`src/rtl/disp_frame_seq.sv`:
```
// Display-driver feeder: runs the LCD init sequence once, then streams HOME + frame words for the BCD time.
// Optional blink of the digits while editing is enabled by defining DISP_FRAME_SEQ_BLINK_EN.
module disp_frame_seq #(
   parameter int SIZE        = 4,
   parameter int INIT_DELAY  = 16,
   parameter int REFRESH_DIV = 1000
) (
   input  logic              i_clk,
   input  logic              i_rst,
   input  logic [7:0]        i_hours,
   input  logic [7:0]        i_minutes,
   input  logic              i_edit,
   input  logic              i_ready,
   output logic              o_valid,
   output logic [10:0]       o_comm,
   output logic [SIZE*8-1:0] o_data
);

   localparam int WAIT_W = (INIT_DELAY > 1) ? $clog2(INIT_DELAY) : 1;
   localparam int REF_W  = (REFRESH_DIV > 1) ? $clog2(REFRESH_DIV) : 1;
   localparam logic [WAIT_W-1:0] WAIT_LAST = WAIT_W'(INIT_DELAY - 1);
   localparam logic [REF_W-1:0]  REF_LAST  = REF_W'(REFRESH_DIV - 1);

   localparam logic [2:0] S_WAIT  = 3'd0;
   localparam logic [2:0] S_INIT  = 3'd1;
   localparam logic [2:0] S_IDLE  = 3'd2;
   localparam logic [2:0] S_HOME  = 3'd3;
   localparam logic [2:0] S_FRAME = 3'd4;

   localparam logic [10:0] CMD_HOME  = 11'h080;
   localparam logic [10:0] CMD_FRAME = 11'h200;

   logic [2:0]        state;
   logic [WAIT_W-1:0] wait_cnt;
   logic [REF_W-1:0]  ref_cnt;
   logic [1:0]        init_idx;
   logic [15:0]       snap;
   logic [15:0]       time_now;
   logic              xfer;
   logic              expire;
   logic              changed;
   logic              refresh;
   logic              blank_next;

   function automatic logic [7:0] init_instr(input logic [1:0] idx);
      case (idx)
         2'd0:    return 8'h38;
         2'd1:    return 8'h0C;
         2'd2:    return 8'h06;
         default: return 8'h01;
      endcase
   endfunction

   function automatic logic [7:0] digit_char(input logic [3:0] n);
      return (n <= 4'd9) ? (8'h30 + {4'h0, n}) : 8'h2D;
   endfunction

   // Only the low four bytes carry digits; everything else stays a space.
   function automatic logic [SIZE*8-1:0] build_frame(input logic [15:0] t, input logic blank);
      logic [SIZE*8-1:0] f;
      f = {SIZE{8'h20}};
      if (!blank) begin
         for (int i = 0; i < 4; i++) begin
            if (i < SIZE) f[8*i +: 8] = digit_char(t[4*i +: 4]);
         end
      end
      return f;
   endfunction

   assign time_now = {i_hours, i_minutes};
   assign xfer     = o_valid && i_ready;
   assign expire   = (ref_cnt == REF_LAST);
   assign changed  = (time_now != snap);
   assign refresh  = (state == S_IDLE) && (expire || changed);

`ifdef DISP_FRAME_SEQ_BLINK_EN
   logic phase;
   logic phase_next;

   // Phase advances only on periodic expiry, and is forced low outside edit mode.
   always_comb begin
      phase_next = phase;
      if (!i_edit)
         phase_next = 1'b0;
      else if ((state == S_IDLE) && expire)
         phase_next = ~phase;
   end

   always_ff @(posedge i_clk) begin
      if (i_rst) phase <= 1'b0;
      else       phase <= phase_next;
   end

   assign blank_next = i_edit && phase_next;
`else
   logic unused_edit;
   assign unused_edit = i_edit;
   assign blank_next  = 1'b0;
`endif

   // Outputs are registered and reloaded on the transfer edge, so i_ready never reaches o_valid combinationally.
   always_ff @(posedge i_clk) begin
      if (i_rst) begin
         state    <= S_WAIT;
         wait_cnt <= '0;
         ref_cnt  <= '0;
         init_idx <= 2'd0;
         snap     <= 16'h0000;
         o_valid  <= 1'b0;
         o_comm   <= 11'h000;
         o_data   <= {SIZE{8'h20}};
      end else begin
         case (state)
            S_WAIT: begin
               if (wait_cnt == WAIT_LAST) begin
                  state    <= S_INIT;
                  wait_cnt <= '0;
                  init_idx <= 2'd0;
                  o_valid  <= 1'b1;
                  o_comm   <= {3'b000, init_instr(2'd0)};
               end else begin
                  wait_cnt <= wait_cnt + 1'b1;
               end
            end
            S_INIT: begin
               if (xfer) begin
                  if (init_idx == 2'd3) begin
                     state  <= S_HOME;
                     o_comm <= CMD_HOME;
                     snap   <= time_now;
                     o_data <= build_frame(time_now, blank_next);
                  end else begin
                     init_idx <= init_idx + 2'd1;
                     o_comm   <= {3'b000, init_instr(init_idx + 2'd1)};
                  end
               end
            end
            S_IDLE: begin
               ref_cnt <= expire ? '0 : ref_cnt + 1'b1;
               if (refresh) begin
                  state   <= S_HOME;
                  o_valid <= 1'b1;
                  o_comm  <= CMD_HOME;
                  snap    <= time_now;
                  o_data  <= build_frame(time_now, blank_next);
               end
            end
            S_HOME: begin
               if (xfer) begin
                  state  <= S_FRAME;
                  o_comm <= CMD_FRAME;
               end
            end
            S_FRAME: begin
               if (xfer) begin
                  state   <= S_IDLE;
                  o_valid <= 1'b0;
                  ref_cnt <= '0;
               end
            end
            default: begin
               state   <= S_WAIT;
               o_valid <= 1'b0;
            end
         endcase
      end
   end

endmodule

```
`config.mk`:
```
export PLATFORM = ihp-sg13g2
export DESIGN_NAME = disp_frame_seq
export DESIGN_NICKNAME = d
export VERILOG_FILES = /design/src/rtl/disp_frame_seq.sv
export SDC_FILE = /design/constraint.sdc
export NUM_CORES = 1
export LEC_CHECK = 0
export BUFFER_PORTS_ARGS = -buffer_cell sg13g2_buf_2
export CAP_MARGIN = 20
export CORE_ASPECT_RATIO = 0.9
export CORE_UTILIZATION = 25
export DETAILED_ROUTE_END_ITERATION = 8
export HOLD_SLACK_MARGIN = 0.06
export PLACE_DENSITY = 0.42
export SLEW_MARGIN = 25
export SYNTH_ARGS = -nofsm -noshare
export SYNTH_HDL_FRONTEND = slang
export SYNTH_SLANG_ARGS = --single-unit
```
`constraint.sdc`:
```
create_clock -name i_clk -period 1.8 [get_ports i_clk]
set_input_delay 0.09 -clock i_clk [delete_from_list [all_inputs] [get_ports i_clk]]
set_output_delay 0.09 -clock i_clk [all_outputs]
set_load 0.005 [all_outputs]
```
==> results of run 1 <==
==> state kept, by name (all words and copies together), names as in the netlist <==
register and flops:
wait_cnt 4, o_valid 1, init_idx 2, snap 14, o_comm 7, state 3, ref_cnt 10, o_data 18
==> how the worst max path moves through the flow <==
stage / slack, ns / end / startpoint
global placement: 0.30 / o_data[9]$_SDFFE_PP0P_ / ref_cnt[5]$_SDFFE_PP0P_
finish: 0.30 / o_data[17]$_SDFFE_PP0P_ / ref_cnt[5]$_SDFFE_PP0P_
global route: 0.09 / o_data[4]$_SDFFE_PP0P_ / state[0]$_SDFFE_PP0P_
detailed placement: 0.29 / o_data[17]$_SDFFE_PP0P_ / ref_cnt[5]$_SDFFE_PP0P_
floorplan: 0.50 / o_data[1]$_SDFFE_PP0P_ / ref_cnt[5]$_SDFFE_PP0P_
CTS: 0.28 / o_data[17]$_SDFFE_PP0P_ / ref_cnt[5]$_SDFFE_PP0P_
==> final cells by class <==
| cell class | instances | area [µm²] | share of cell area |
|---|---|---|---|
| clock buffer | 17 | 749 | 0.0985 |
| clock inverter | 5 | 27.2 | 0.00358 |
| inverter | 12 | 65.3 | 0.00858 |
| multi-input combinational | 250 | 2440 | 0.321 |
| sequential | 59 | 2890 | 0.380 |
| tie | 74 | 537 | 0.0706 |
| timing repair buffer | 88 | 896 | 0.118 |
==> kinds of logic (layout without fill, tap and decap cells) <==
group	Yosys count	count (layout)	synth area share
AND/OR/NAND/NOR	156	156	0.241
AO/OA/AOI/OAI	63	63	0.104
flip-flops	59	59	0.502
buffers and inverters	46	122	0.0712
XOR/XNOR	28	28	0.0706
multiplexers	3	3	0.00945
other	2	74	0.00252
==> tightest hold or removal path: cells and delay by family, from the launching register on <==
kind | cells | cell delay [ns]
compound gates | 1 | 0.05
flops | 1 | 0.17
simple gates | 1 | 0.04
==> power by group through the flow <==
stage | combinational, W | clock [W] | sequential [W]
5_1_grt | 0.000395 | 0.00194 | 0.00193
3_3_place_gp | 0.000327 | 0 | 0.00193
3_5_place_dp | 0.000325 | 0 | 0.00193
4_1_cts | 0.000351 | 0.00188 | 0.00192
2_1_floorplan | 0.000231 | 0 | 0.00192
6_report | 0.000349 | 0.00183 | 0.00192
==> per-layer routing <==
layer,track usage,part of all wire
Metal2,0.106,0.50
Metal3,0.0821,0.49
Metal4,0,0.012
Metal5,0,0
==> synth_stat cells, types with 4 or more instances <==
| library cell | n |
|---|---|
| buf_8 | 6 |
| xnor2_1 | 17 |
| nand2_1 | 39 |
| nand3_1 | 9 |
| nor4_1 | 5 |
| xor2_1 | 11 |
| and2_1 | 4 |
| nand3b_1 | 5 |
| o21ai_1 | 17 |
| nor2_1 | 28 |
| buf_1 | 28 |
| nand4_1 | 10 |
| nor3_1 | 11 |
| dfrbpq_1 | 59 |
| inv_1 | 12 |
| nand2b_1 | 36 |
| a21oi_1 | 40 |
==> through the flow <==
stage	area, µm²	hold WS, ns	setup slack (ns)	instances	total power [W]
4_1_cts	7610	0.296	0.283	505	0.00414
5_1_grt	7610	0.321	0.0900	505	0.00426
2_1_floorplan	6280	0.196	0.501	429	0.00215
6_report	7610	0.293	0.305	505	0.00409
3_5_place_dp	6540	0.265	0.293	465	0.00226
3_3_place_gp	6540	0.264	0.297	465	0.00226
==> timing repair <==
item                                    in CTS  in global routing
endpoints found under the setup margin       0                  0
endpoints found under the hold margin       29                  0
hold buffers                                18                  0
==> key figures, run 1 <==
Detailed routing
  – DRT Wirelength: 11,400 µm
  – Metal3 WL: 5590 µm
  – Metal4 Routed Length: 136 µm
  – DRT iter0 DRCs: 103
  – WL/cell: 22.6 µm
  – Drc violations: 0
  – Total number of vias: 2,691
  – Via/cell ratio: 5.33
  – Pre-antenna DRT Iters: 4
  – Wire length on Metal2: 5680 µm
  – DRT antenna net count: 0

Clocking
  – Root Driver: buf_8
  – CTS clk-pin slew, worst paths: 0.03 ns
  – Post-CTS setup buffer count: 0
  – H-tree lvl count: 4
  – Clock sink count: 59
  – Clk Latency, worst-skew pair: 0.29 ns
  – Clock Tree Buf Depth: 2
  – Cts repair resizes: 0
  – CTS tree: built
  – CTS buffer count: 17

Power
  – Combinational share of power: 0.085
  – Fraction of power consumed by the clock network: 0.446
  – Switch Pwr: 0.000726 W
  – Seq pwr share: 0.468
  – VDD IR max: 11.9 mV
  – Leakage: 951 nW
  – PwrDens: 538 mW/mm²
  – Sw Ratio: 0.177
  – Internal: 0.00337 W

Floorplanning
  – Die width: 195 µm
  – Die footprint: 0.0349 mm²
  – Std-Cell Rows: 37
  – TAP cells: 0
  – Die height: 179 µm
  – Starting Density: 0.258
  – Core Region: 0.0223 mm²
  – I/O pin total: 64

Setup path
  – RR Startpoint: ref_cnt[5]$_SDFFE_PP0P_
  – CP Launch Type: flip-flop
  – Crit path max fanout: 8
  – CP Capture Type: flip-flop
  – Critical path class: flip-flop to flip-flop
  – Reg2reg path depth: 8
  – Required @ worst endpoint: 1.96 ns
  – R2R setup slack: 0.30 ns
  – CP Depth: 8
  – Slowest CP cell: or4_1
  – WP buf/inv: 2
  – Critical R2R Capture: o_data[17]$_SDFFE_PP0P_
  – Crit path DAT: 1.66 ns
  – Largest delay share family, worst path: simple AND/OR/NAND/NOR gates
  – CP peak stage delay: 0.26 ns
  – Critical-path cell list: nand4_1 -> or4_1 -> and4_2 -> a21oi_2 -> buf_4 -> buf_1 -> nand3b_1 -> a21oi_1

Hold path
  – Worst hold path stage count: 2
  – Worst Hold End: o_comm[7]$_SDFFE_PP0P_
  – Min-delay src: o_comm[7]$_SDFFE_PP0P_
  – Worst min path class: flip-flop to flip-flop

Synth
  – Top post-synthesis cells by area: dfrbpq_1, a21oi_1, nand2b_1
  – Mapped Area: 0.00576 mm²
  – Cell type with the highest aggregate area in the netlist: dfrbpq_1
  – Yosys warning total: 1
  – Yosys cell types: 31
  – Share of the synthesized area in the top cell type: 0.502
  – Cells after synthesis: 357
  – Synth Register Bits: 59
  – Most common flop cell mapped by yosys: dfrbpq_1
  – Sequential cell area fraction in the yosys report: 0.502
  – Syn avg cell area: 16.1 µm²

Cells and area
  – Layout Utilization: 0.341
  – Area grow syn2layout: 32.1%
  – Antenna diode count: 0
  – Fillers: 1,474
  – Final nets: 522
  – Most frequent cells in the layout: tiehi, dfrbpq_1, buf_2, a21oi_1, nand2_1
  – Fraction of layout cells with a size suffix above 1: 0.139
  – Most common cell after layout, fill and taps aside: tiehi

STA
  – Worst-Margin Slew: 0.306 ns
  – Final Cycle Share: 0.831
  – Unrepaired setup endpoints after global routing: no
  – Relative slew slack: 0.878
  – Max Fclk: 0.669 GHz
  – Fin. Hold Viols: 0
  – Min cycle time layout: 1.50 ns
  – Skew final: 0.00315 ns
  – Final Setup Violations: 0
  – Fin. max-slew vios: 0
  – Post-Route Setup TNS: 0 ns
  – Max-fanout violation count: 1

Status
  – Failing checks: fanout limit
  – Status: finished with violations

GRT
  – Total GRT Usage: 0.0463
  – Vias in the first global route: 2,881
  – First-pass GRT wire length: 17,900 µm
  – Total congestion overflow: 0
  – Initial antenna violation count: 0
  – Largest net degree at the start of global routing: 17

Run
  – # Max-Cap Violations: 0

Placed design
  – RD Place Congestion: 0.485
  – Detailed Place HPWL: 8860 µm
  – Port bufs: 47
(Power assumes the default switching activity.)
==> run 2: changes to the inputs <==
Clock period 1.8 ns to 1.4 ns, I/O delays scaled along.
==> run 2 against run 1 <==
- the run still ends with fanout limit unresolved
- clock skew is 0.0048 ns higher
- total power is 30% higher
- combinational power is 49% higher
- via count is 1.1% higher
- critical path type unchanged
==> key figures, run 2 (same netlist as run 1, synthesis figures left out) <==
Floorplanning
  – Starting Density: 0.258 (unchanged)
  – I/O pin total: 64 (unchanged)
  – TAP cells: 0 (unchanged)
  – Die footprint: 0.0349 mm² (unchanged)
  – Die height: 179 µm (unchanged)
  – Core Region: 0.0223 mm² (unchanged)
  – Std-Cell Rows: 37 (unchanged)
  – Die width: 195 µm (unchanged)

Detailed routing
  – Pre-antenna DRT Iters: 4 (unchanged)
  – Via/cell ratio: 5.22 (-2.0%)
  – DRT Wirelength: 11,800 µm (+3.8%)
  – Drc violations: 0 (unchanged)
  – WL/cell: 22.7 µm (+0.58%)
  – DRT iter0 DRCs: 157 (+52%)
  – Total number of vias: 2,721 (+1.1%)
  – DRT antenna net count: 0 (unchanged)

STA
  – Relative slew slack: 0.880 (+0.00183)
  – Hold Slack: 0.152 ns (-0.141 ns)
  – Max-fanout violation count: 1 (unchanged)
  – Final Cycle Share: 0.992 (+0.161)
  – Max Fclk: 0.720 GHz (+7.7%)
  – Skew final: 0.00797 ns (+0.00482 ns)
  – Unrepaired setup endpoints after global routing: yes
  – Fin. Hold Viols: 0 (unchanged)
  – Worst-Margin Slew: 0.301 ns (-0.00460 ns)
  – Final Setup Violations: 0 (unchanged)
  – Min cycle time layout: 1.39 ns (-0.107 ns)
  – Fin. max-slew vios: 0 (unchanged)

Placed design
  – Dpl cells: 479 (+3.0%)
  – RD Place Congestion: 0.483 (-0.31%)
  – Detailed Place HPWL: 9200 µm (+3.8%)
  – Port bufs: 47 (unchanged)

Setup path
  – CP Capture Type: flip-flop
  – Crit path DAT: 1.55 ns (-0.11 ns)
  – CP peak stage delay: 0.28 ns (+0.02 ns)
  – Critical-path cell list: nand4_1 -> or4_1 -> and4_2 -> a21oi_2 -> buf_4 -> buf_8 -> nand3b_1 -> a21oi_1
  – Required @ worst endpoint: 1.56 ns (-0.40 ns)
  – Critical path class: flip-flop to flip-flop
  – CP Launch Type: flip-flop
  – WP buf/inv: 2 (unchanged)
  – R2R setup slack: 0.01 ns (-0.29 ns)
  – Slowest CP cell: or4_1
  – Largest delay share family, worst path: simple AND/OR/NAND/NOR gates
  – Crit path max fanout: 7 (-1)

GRT
  – Total congestion overflow: 0 (unchanged)
  – Vias in the first global route: 3,026 (+5.0%)
  – Initial antenna violation count: 0 (unchanged)
  – Total GRT Usage: 0.0483 (+0.00205)
  – Largest net degree at the start of global routing: 17 (unchanged)
  – First-pass GRT wire length: 18,900 µm (+5.1%)

Cells and area
  – Fraction of layout cells with a size suffix above 1: 0.167 (+0.0284)
  – Number of cells in the finished layout apart from fillers: 521 (+3.2%)
  – Most frequent cells in the layout: tiehi, dfrbpq_1, buf_2, a21oi_1, nand2_1
  – Layout Utilization: 0.356 (+0.0144)
  – Biggest regs: o_data x18, snap x14, ref_cnt x10
  – Final nets: 538 (+3.1%)
  – Largest register FFs: 18 (unchanged)
  – Largest reg by FF count: o_data
  – Area grow syn2layout: 37.7%
  – Antenna diode count: 0 (unchanged)
  – Most common cell after layout, fill and taps aside: tiehi

Clocking
  – CTS buffer count: 17 (unchanged)
  – Clock Tree Buf Depth: 2 (unchanged)
  – H-tree lvl count: 4 (unchanged)
  – Clk Latency, worst-skew pair: 0.29 ns (about the same)
  – CTS clk-pin slew, worst paths: 0.03 ns (about the same)
  – Clock sink count: 59 (unchanged)
  – CTS tree: built
  – Root Driver: buf_8

Power
  – Leakage: 934 nW (-1.8%)
  – Total power: 0.00533 W (+30%)
  – Seq pwr share: 0.460 (-0.008)
  – Internal: 0.00437 W (+30%)
  – Sw Ratio: 0.179 (+0.00207)
  – PwrDens: 672 mW/mm² (+25%)
  – VDD IR max: 9.94 mV (-16%)
  – Combinational share of power: 0.097 (+0.012)
  – Fraction of power consumed by the clock network: 0.442 (-0.004)
  – Switch Pwr: 0.000956 W (+32%)

Run
  – # Max-Cap Violations: 0 (unchanged)

Hold path
  – Worst min path class: input pin to flip-flop

Status
  – Status: finished with violations
  – Failing checks: fanout limit
==> run 2: changes by cell type in the layout (fill, tap and decap cells not counted), moves of 2 or more <==
cell	before	now
buf_1	21	29
buf_2	48	46
buf_4	1	3
buf_8	1	8
dfrbpq_1	59	57
dfrbpq_2	0	2
dlygate4sd2_1	0	2
dlygate4sd3_1	18	16
nor3_1	11	8
nor3_2	0	3
==> run 2: cell type report <==
class | instances | area [µm²]
fill | 1478 | 14400
sequential | 59 | 2890
multi-input combinational | 250 | 2490
timing repair buffer | 104 | 1170
clock buffer | 17 | 749
tie | 74 | 537
inverter | 12 | 65.3
clock inverter | 5 | 27.2
==> run 2: worst min-delay path: cells and delay by family <==
kind,cells,cell delay (ns)
buffers and inverters,1,0.23
and+or+nand+nor,1,0.05
AOI/OAI and AO/OA,1,0.05
==> run 2: power groups by stage <==
stage                     combinational [W]  clock (W)  sequential, W
after floorplan                    0.000298          0        0.00247
after global placement             0.000478          0        0.00247
after detailed placement           0.000479          0        0.00247
after CTS                          0.000512    0.00241        0.00245
after global routing               0.000584    0.00249        0.00246
final                              0.000519    0.00236        0.00245
==> run 2: through the flow <==
step / setup TNS [ns] / instance area, µm² / setup slack (ns)
6_report: 0 / 7930 / 0.0118
5_1_grt: -0.740 / 7930 / -0.0684
4_1_cts: 0 / 7790 / 0.00104
3_5_place_dp: 0 / 6720 / 0.00770
3_3_place_gp: 0 / 6720 / 0.0307
2_1_floorplan: 0 / 6280 / 0.101
==> run 2: final timing paths <==
kind              cells after the start                     from                      end
hold reg to reg                       2  o_data[16]$_SDFFE_PP0P_  o_data[16]$_SDFFE_PP0P_
hold / removal                        3               i_hours[7]    snap[15]$_SDFFE_PP0P_
setup / recovery                      8  ref_cnt[6]$_SDFFE_PP0P_  o_data[25]$_SDFFE_PP0P_
setup reg to reg                      8  ref_cnt[6]$_SDFFE_PP0P_  o_data[25]$_SDFFE_PP0P_
==> run 2: what timing repair did <==
item	4_1_cts	5_1_grt
gates resized for setup	0	21
hold buffers	18	0
endpoints found under the hold margin	34	0
setup buffers	0	4
endpoints found under the setup margin	0	39
==> run 2: routing by layer <==
metal   wire [µm]  part of all wire  global-route usage  up-vias
Metal5          0                 0                   0        -
Metal4        161             0.014                   0        0
Metal3       5850              0.49              0.0859       28
Metal2       5820              0.49               0.110     1212
Metal1          -                 -                   -     1481
==> run 3: changes to the inputs <==
Settings changed: REMOVE_ABC_BUFFERS from default to 1.
==> run 3 against run 2 <==
- final cell count is 6.1% higher
- the run still ends with fanout limit unresolved
- non-clock buffer count is 32 higher
- first-iteration DRC count down 53%
- register-to-register slack improved by 0.03 ns
- critical path depth grew 1
- flip-flop and latch count did not move
- clock skew is 0.0034 ns lower
- count of clock-buffer cells in the layout unchanged
- largest cell class unchanged
- design area rose by 3.5%
- via count rose by 2.6%
- sequential power is essentially flat
==> key figures, run 3 (same netlist as run 1, synthesis figures left out) <==
Status
  – Status: finished with violations
  – Failing checks: fanout limit

Setup path
  – Crit path max fanout: 8 (+1)
  – R2R setup slack: 0.04 ns (+0.03 ns)
  – RR Startpoint: ref_cnt[5]$_SDFFE_PP0P_
  – Critical R2R Capture: o_data[25]$_SDFFE_PP0P_
  – Crit path DAT: 1.52 ns (-0.03 ns)
  – CP Launch Type: flip-flop
  – CP Launch Point: ref_cnt[5]$_SDFFE_PP0P_
  – Reg2reg path depth: 9 (+1)
  – Crit path capture: o_data[25]$_SDFFE_PP0P_
  – Required @ worst endpoint: 1.56 ns (about the same)
  – CP Capture Type: flip-flop
  – Critical path class: flip-flop to flip-flop

Detailed routing
  – Wire length on Metal2: 6150 µm (+5.6%)
  – Total number of vias: 2,791 (+2.6%)
  – Via/cell ratio: 5.05 (-3.4%)
  – Metal3 WL: 5800 µm (-0.84%)
  – Metal4 Routed Length: 128 µm (-20%)
  – DRT antenna net count: 0 (unchanged)
  – WL/cell: 21.8 µm (-3.8%)
  – Pre-antenna DRT Iters: 4 (unchanged)
  – DRT Wirelength: 12,100 µm (+2.1%)
  – DRT iter0 DRCs: 74 (-53%)
  – Drc violations: 0 (unchanged)

Floorplanning
  – Die footprint: 0.0349 mm² (unchanged)
  – Core Region: 0.0223 mm² (unchanged)
  – Die height: 179 µm (unchanged)
  – I/O pin total: 64 (unchanged)
  – Std-Cell Rows: 37 (unchanged)
  – Die width: 195 µm (unchanged)
  – Starting Density: 0.258 (unchanged)
  – TAP cells: 0 (unchanged)

STA
  – Max Fclk: 0.735 GHz (+2.1%)
  – Max-fanout violation count: 1 (unchanged)
  – PnR worst setup slack: 0.0399 ns (+0.0281 ns)
  – Worst-Margin Slew: 0.197 ns (-0.104 ns)
  – Fin. max-slew vios: 0 (unchanged)
  – Final Cycle Share: 0.972 (-0.0201)
  – Hold Slack: 0.142 ns (-0.00960 ns)
  – Fin. Hold Viols: 0 (unchanged)
  – Unrepaired setup endpoints after global routing: yes
  – Skew final: 0.00455 ns (-0.00342 ns)
  – Relative slew slack: 0.921 (+0.0417)
  – Final Setup Violations: 0 (unchanged)
  – Min cycle time layout: 1.36 ns (-0.0281 ns)

Cells and area
  – Largest reg by FF count: o_data
  – Most common cell after layout, fill and taps aside: tiehi
  – Area grow syn2layout: 42.5%
  – Antenna diode count: 0 (unchanged)
  – Biggest regs: o_data x18, snap x14, ref_cnt x10
  – Fraction of layout cells with a size suffix above 1: 0.175 (+0.00842)
  – Fillers: 1,445 (-2.2%)
  – Most frequent cells in the layout: tiehi, buf_2, dfrbpq_1, buf_1
  – Final nets: 570 (+5.9%)
  – Area of the multi-input gates: 0.00247 mm² (-0.44%)
  – Layout Utilization: 0.368 (+0.0124)
  – Largest register FFs: 18 (unchanged)
  – Sequential Area: 0.00290 mm² (+0.13%)
  – Fin area: 0.00821 mm² (+3.5%)

Power
  – Total power: 0.00539 W (+1.2%)
  – VDD IR max: 9.69 mV (-2.6%)
  – PwrDens: 657 mW/mm² (-2.2%)
  – Leakage: 924 nW (-1.1%)

Clocking
  – Clock Tree Buf Depth: 2 (unchanged)
  – Root Driver: buf_8
  – CTS clk-pin slew, worst paths: 0.03 ns (about the same)
  – CTS buffer count: 17 (unchanged)
  – CTS tree: built
  – Clock sink count: 59 (unchanged)
  – Clk Latency, worst-skew pair: 0.29 ns (about the same)
  – H-tree lvl count: 4 (unchanged)

Placed design
  – Detailed Place HPWL: 9450 µm (+2.7%)
  – Worst slack, placed: -0.0628 ns (-0.0705 ns)
  – RD Place Congestion: 0.511 (+5.8%)
  – Post-detailed-placement cell area: 0.00684 mm² (+1.8%)
  – Port bufs: 47 (unchanged)

GRT
  – Total congestion overflow: 0 (unchanged)
  – First-pass GRT wire length: 18,800 µm (-0.19%)
  – Largest net degree at the start of global routing: 17 (unchanged)
  – Initial antenna violation count: 0 (unchanged)
  – Vias in the first global route: 3,032 (+0.20%)
  – Total GRT Usage: 0.0489 (+0.000589)

Run
  – # Max-Cap Violations: 0 (unchanged)

Hold path
  – Worst min path class: input pin to flip-flop
[run 3: cell count changes in the layout (fill, tap and decap cells not counted), sizes merged]
cell | before | now
buf | 103 | 135
[run 3: worst max-delay path, cell delays in order (launching register included)]
cell      delay, ns
dfrbpq_1       0.18
nand4_1        0.15
or4_1          0.24
and4_2         0.13
a21oi_2        0.11
buf_2          0.12
buf_8          0.08
buf_16         0.07
nand3b_1       0.08
a21oi_1        0.08
[run 3: power breakdown]
part	switching, W	internal (W)	total, W
clock network	0.000657	0.00172	0.00238
logic	0.000285	0.000277	0.000562
registers	0.0000439	0.00241	0.00245
[run 3: final cells by class]
| cell class | count | area share |
|---|---|---|
| repair buffers | 136 | 0.177 |
| clock buffers | 17 | 0.0913 |
| clock inverters | 5 | 0.00332 |
| inverters | 12 | 0.00796 |
| tie cells | 74 | 0.0654 |
| flip-flops and latches | 59 | 0.353 |
| multi-input cells | 250 | 0.302 |
[run 3: metal layers]
layer / vias up / part of all wire / GRT usage
Metal1: 1551 / - / -
Metal2: 1220 / 0.51 / 0.111
Metal3: 20 / 0.48 / 0.0872
Metal4: 0 / 0.011 / 0
Metal5: - / 0 / 0
[run 3: how the worst min path moves through the flow]
stage / start / to / slack, ns / cells after the start
after global placement: i_rst / o_comm[1]$_SDFFE_PP0P_ / 0.24 / 2
after detailed placement: i_rst / o_comm[0]$_SDFFE_PP0P_ / 0.24 / 2
final: i_minutes[1] / snap[1]$_SDFFE_PP0P_ / 0.14 / 3
after CTS: i_hours[7] / o_valid$_SDFFE_PP0P_ / 0.29 / 7
after global routing: i_hours[4] / snap[12]$_SDFFE_PP0P_ / 0.15 / 3
after floorplan: i_rst / init_idx[1]$_SDFFE_PP0P_ / 0.12 / 1
[run 3: timing repair]
| item | in CTS | in global routing |
|---|---|---|
| gates resized for setup | 2 | 29 |
| pin swaps | 2 | 11 |
| hold endpoints to repair | 34 | 0 |
| cloned | 0 | 0 |
| endpoints found under the setup margin | 11 | 38 |
| setup buffers | 0 | 17 |
| hold buffers | 18 | 0 |
[run 3: through the flow]
stage / cells / TNS (ns)
detailed placement: 498 / -0.235
CTS: 538 / 0
floorplan: 395 / -5.88
global route: 553 / -0.461
finish: 553 / 0
global placement: 498 / -0.126
